===== src/rtl/updown_sweep_ctrl_pkg.sv =====
`default_nettype none
// ============================================================================
// Module   : updown_sweep_ctrl_pkg
// Desc     : State encodings and direction constants for the sweep controller.
// Revision : 1.0
// ============================================================================
package updown_sweep_ctrl_pkg;

  typedef enum logic [2:0] {
    ST_IDLE = 3'd0,
    ST_LOAD = 3'd1,
    ST_RUN  = 3'd2,
    ST_TURN = 3'd3,
    ST_DONE = 3'd4
  } state_t;

  localparam logic c_DIR_UP   = 1'b1;
  localparam logic c_DIR_DOWN = 1'b0;

endpackage
`default_nettype wire


===== src/rtl/sweep_target_unit.sv =====
`default_nettype none
// ============================================================================
// Module   : sweep_target_unit
// Desc     : Holds the current leg target and direction, and flags arrival.
// Revision : 1.0
// ============================================================================
module sweep_target_unit
  import updown_sweep_ctrl_pkg::*;
#(
  parameter int WIDTH = 4
) (
  input  logic             clk,
  input  logic             rst,
  input  logic             i_load,
  input  logic             i_turn,
  input  logic [WIDTH-1:0] i_start,
  input  logic [WIDTH-1:0] i_stop,
  input  logic [WIDTH-1:0] i_value,
  output logic             o_dir,
  output logic             o_match
);

  logic [WIDTH-1:0] r_target;
  logic             r_dir;

  // Direction always points toward the target, so the counter never wraps.
  always_ff @(posedge clk or posedge rst) begin
    if (rst) begin
      r_target <= '0;
      r_dir    <= c_DIR_DOWN;
    end else if (i_load) begin
      r_target <= i_stop;
      r_dir    <= (i_stop >= i_start) ? c_DIR_UP : c_DIR_DOWN;
    end else if (i_turn) begin
      r_target <= i_start;
      r_dir    <= ~r_dir;
    end
  end

  assign o_dir   = r_dir;
  assign o_match = (i_value == r_target);

endmodule
`default_nettype wire


===== src/rtl/updown_sweep_ctrl.sv =====
`default_nettype none
// ============================================================================
// Module   : updown_sweep_ctrl
// Desc     : Command-driven sequencer sweeping an external up/down counter.
// Revision : 1.0
// ============================================================================
module updown_sweep_ctrl
  import updown_sweep_ctrl_pkg::*;
#(
  parameter int WIDTH = 4,
  parameter int REP_W = 4
) (
  input  logic             clk,
  input  logic             rst,
  input  logic             i_cmd_valid,
  output logic             o_cmd_ready,
  input  logic [WIDTH-1:0] i_cmd_start,
  input  logic [WIDTH-1:0] i_cmd_stop,
  input  logic             i_cmd_pingpong,
  input  logic [REP_W-1:0] i_cmd_reps,
  input  logic             i_abort,
  output logic             o_cnt_load,
  output logic [WIDTH-1:0] o_cnt_data,
  output logic             o_cnt_en,
  output logic             o_cnt_up,
  input  logic [WIDTH-1:0] i_cnt_value,
  output logic             o_busy,
  output logic             o_done,
  output logic             o_aborted,
  output logic [REP_W-1:0] o_reps_left
);

  state_t           r_state;
  state_t           w_next;
  logic [WIDTH-1:0] r_start;
  logic [WIDTH-1:0] r_stop;
  logic             r_pp;
  logic             r_ret;
  logic [REP_W-1:0] r_reps;
  logic             r_aborted;

  logic w_accept;
  logic w_abort;
  logic w_match;
  logic w_dir;
  logic w_to_turn;
  logic w_dec;

  sweep_target_unit #(.WIDTH(WIDTH)) u_target (
    .clk     (clk),
    .rst     (rst),
    .i_load  (r_state == ST_LOAD),
    .i_turn  (r_state == ST_TURN),
    .i_start (r_start),
    .i_stop  (r_stop),
    .i_value (i_cnt_value),
    .o_dir   (w_dir),
    .o_match (w_match)
  );

  assign w_accept  = i_cmd_valid & (r_state == ST_IDLE);
  assign w_abort   = i_abort & ((r_state == ST_LOAD) | (r_state == ST_RUN) | (r_state == ST_TURN));
  assign w_to_turn = r_pp & ~r_ret;
  assign w_dec     = (r_state == ST_RUN) & w_match & ~w_to_turn & (r_reps > REP_W'(1)) & ~w_abort;

  always_comb begin
    w_next   = r_state;
    o_cnt_en = 1'b0;
    o_cnt_up = 1'b0;
    case (r_state)
      ST_IDLE: if (w_accept) w_next = ST_LOAD;
      ST_LOAD: begin
        o_cnt_up = (r_stop >= r_start);
        w_next   = ST_RUN;
      end
      ST_RUN: begin
        o_cnt_up = w_dir;
        if (w_match) begin
          if (w_to_turn)                   w_next = ST_TURN;
          else if (r_reps > REP_W'(1))     w_next = ST_LOAD;
          else                             w_next = ST_DONE;
        end else begin
          o_cnt_en = 1'b1;
        end
      end
      ST_TURN: begin
        o_cnt_up = w_dir;
        w_next   = ST_RUN;
      end
      ST_DONE: w_next = ST_IDLE;
      default: w_next = ST_IDLE;
    endcase
    if (w_abort) begin
      w_next   = ST_DONE;
      o_cnt_en = 1'b0;
    end
  end

  always_ff @(posedge clk or posedge rst) begin
    if (rst) begin
      r_state   <= ST_IDLE;
      r_start   <= '0;
      r_stop    <= '0;
      r_pp      <= 1'b0;
      r_ret     <= 1'b0;
      r_reps    <= '0;
      r_aborted <= 1'b0;
    end else begin
      r_state <= w_next;
      if (w_accept) begin
        r_start <= i_cmd_start;
        r_stop  <= i_cmd_stop;
        r_pp    <= i_cmd_pingpong;
        r_reps  <= (i_cmd_reps == '0) ? REP_W'(1) : i_cmd_reps;
      end
      if (r_state == ST_LOAD) r_ret <= 1'b0;
      if (r_state == ST_TURN) r_ret <= 1'b1;
      if (w_dec) r_reps <= r_reps - REP_W'(1);
      if (w_abort)                    r_aborted <= 1'b1;
      else if (r_state == ST_DONE)    r_aborted <= 1'b0;
    end
  end

  assign o_cmd_ready = (r_state == ST_IDLE);
  assign o_busy      = (r_state != ST_IDLE);
  assign o_done      = (r_state == ST_DONE);
  assign o_aborted   = r_aborted;
  assign o_cnt_load  = (r_state == ST_LOAD);
  assign o_cnt_data  = (r_state == ST_LOAD) ? r_start : '0;
  assign o_reps_left = r_reps;

endmodule
`default_nettype wire


===== config.mk =====
export PLATFORM = ihp-sg13g2
export DESIGN_NAME = updown_sweep_ctrl
export DESIGN_NICKNAME = d
export VERILOG_FILES = /design/src/rtl/updown_sweep_ctrl_pkg.sv /design/src/rtl/sweep_target_unit.sv /design/src/rtl/updown_sweep_ctrl.sv
export SDC_FILE = /design/constraint.sdc
export NUM_CORES = 1
export LEC_CHECK = 0
export BUFFER_PORTS_ARGS = -buffer_cell sg13g2_buf_1
export CAP_MARGIN = 10
export CORE_MARGIN = 20
export CORE_UTILIZATION = 48
export DETAILED_ROUTE_END_ITERATION = 8
export PLACE_DENSITY = 0.77
export SYNTH_ARGS = -nofsm -noshare
export SYNTH_HDL_FRONTEND = slang
export SYNTH_HIERARCHICAL = 1
export SYNTH_SLANG_ARGS = --single-unit

===== constraint.sdc =====
create_clock -name clk -period 1.3 [get_ports clk]
set_input_delay 0.065 -clock clk [delete_from_list [all_inputs] [get_ports clk]]
set_output_delay 0.065 -clock clk [all_outputs]
set_load 0.01 [all_outputs]

==> metrics.txt <==
status=finished clean; Routed Antenna Nets=0; Worst EP required=1.24 ns; highest routed layer=Metal4; final number of max-transition violations=0; dpl cell area=2670 µm²; Pwr Density=1080 nW/µm²; Seq/Total Area, Yosys=0.464; remaining global-route overflow=0; YS warnings=4; hold crit path type=in2reg; Clock Skews=0.00649 ns; final period utilization=0.914; hpwl dp=3.73 mm; pre-CTS setup slack=0.0355 ns; Setup crit end kind=output pin; drt drc=0; Synth cell types=28; number of CTS-inserted buffers=5; core area=4800 µm²; n_taps=0; RSZ-0062 raised after global routing=false; Clock Latency Late Sink=0.19 ns; Yosys top cell by area=dfrbpq_1; Num Clock Sinks=23; Port Buf Inserts=35; WL Metal2=2.66 mm; #FFs+latches synth=23; Net Sw Frac=0.306; Initial Util=0.506; max-cap viol count=0; Pre-antenna DRT Iters=4; Switch Pwr=0.000915 W; clk slew on worst S/H paths=0.05 ns; CTS Buffer Depth=2; Final Wtd Congestion=0.527; Post-synth top cells=dfrbpq_1, inv_1, o21ai_1; Cells after Synth=149; site row count=18; Layout Utilization=0.575; wire per inst=23.7 µm; Worst-Margin Slew=0.316 ns; ANT cells=0; Tot GR Track Use=0.0562; vias in the first global route=1205; Clk pwr share=0.100; Yosys top cell area share=0.464; Area contributors post-synth=dfrbpq_1, mux2_1, o21ai_1; cts hold-fix bufs=0; total number of vias=1184; initial antenna violation count=0; Layout area overhead=13.7%; final worst slack=0.112 ns; CTS tree=built; Die W=111 µm; DR vias/cell=5.98; syn avg cell area=16.3 µm²; Die Ht=111 µm; fmax=842 MHz; Logic pwr share=0.346; Total Neg Setup Slack=0 ns; CP arrival=1.12 ns; routed wl Metal4=120 µm; critical path type=reg2out; CP Max Fanout=7; Metal3 WL post-DR=1.91 mm; Seq pwr share=0.554; WL final=4.69 mm; Syn Nets=170; die area=12400 µm²; IO Count=36; DR iter-0 viols=58; Final setup viols=0; largest net degree at the start of global routing=9; design area=2760 µm²; critical path startpoint category=flop; slew margin rel.=0.874; Design Power=0.00299 W; H-tree Lvls=2; share of layout cells above drive strength 1=0.0556; synthesized area=2430 µm²; fin nets=220; max-fanout violation count=0; Top FF cell, synth=dfrbpq_1; Leak=137 nW; Tmin final=1.19 ns; final hold vios=0; Cell Int Power=0.00208 W; root buffer cell=buf_4; worst vdd ir=0.00791 V; count leader, synth=dfrbpq_1; global-route wire length before repair=7.62 mm
## state kept, by name, summed over array words and instances (netlist names)
signal	flops
u_target/r_target	4
r_stop	4
r_start	4
u_target/o_dir	1
r_state	3
r_ret	1
o_aborted	1
r_pp	1
o_reps_left	4
## worst max-delay path, stage by stage, from the launching register on
cell,delay (ns)
dfrbpq_1,0.26
nand2b_1,0.15
nor2_2,0.16
buf_1,0.16
and2_1,0.11
buf_1,0.09
## repair_timing
action,4_1_cts,5_1_grt
setup endpoints to repair,0,6
gates resized for setup,0,2
setup buffers,0,0
## power by group through the flow
| stage | Clock (W) | Combinational [W] | Sequential (W) |
|---|---|---|---|
| floorplan | 0 | 0.000799 | 0.00161 |
| global placement | 0 | 0.000996 | 0.00165 |
| detailed placement | 0 | 0.00103 | 0.00166 |
| CTS | 0.000308 | 0.00103 | 0.00165 |
| global route | 0.000337 | 0.00116 | 0.00169 |
| finish | 0.000300 | 0.00103 | 0.00166 |
## cells in the final DEF, fill, tap and decap left out, types with 8 or more instances in the layout
master    Yosys  layout
dfrbpq_1     23      23
mux2_1        8       8
o21ai_1      11      11
nor2b_1       8       8
nand2_1      10      10
inv_1        13      14
buf_1         0      47
nor2_1        9       8
nand2b_1     10      10
a21oi_1       8       8
## cell families (layout without fill, tap and decap cells)
family,count (synthesis),after routing,share of synthesized area
flip-flops,23,23,0.464
AO/OA/AOI/OAI,26,26,0.110
buffers and inverters,18,67,0.0747
XOR/XNOR,6,6,0.0358
multiplexers,8,8,0.0597
AND/OR/NAND/NOR,68,68,0.256
## path summary, 6_finish.rpt
| kind | start | to | slack, ns | cells past startpoint |
|---|---|---|---|---|
| max in group asynchronous | rst | o_reps_left[3] | 0.77 | 3 |
| min in group asynchronous | rst | u_target/r_target[0] | 0.18 | 2 |
| worst max register to register | u_target/r_target[1] | o_reps_left[2] | 0.13 | 5 |
| worst min register to register | o_aborted | o_aborted | 0.30 | 2 |
| worst max-delay path | r_state[0] | o_cnt_data[0] | 0.11 | 5 |
| worst min-delay path | i_cmd_start[3] | r_start[3] | 0.02 | 3 |
## per-stage QoR
step           hold slack, ns  cells
3_5_place_dp            0.223    192
2_1_floorplan           0.161    149
6_report               0.0243    198
5_1_grt                0.0116    198
4_1_cts                0.0174    198
3_3_place_gp            0.219    192
## routing by layer
layer,vias up,global-route usage
Metal5,-,0
Metal1,625,-
Metal2,524,0.153
Metal4,0,0
Metal3,35,0.0818
## layout make-up
class                   count  area, µm²
repair buffers             48        350
inverters                  13       70.8
fillers                   278       2040
multi-input cells         108       1140
flip-flops and latches     23       1130
clock buffers               5       72.6
clock inverters             1       5.44
(Power assumes the default switching activity.)
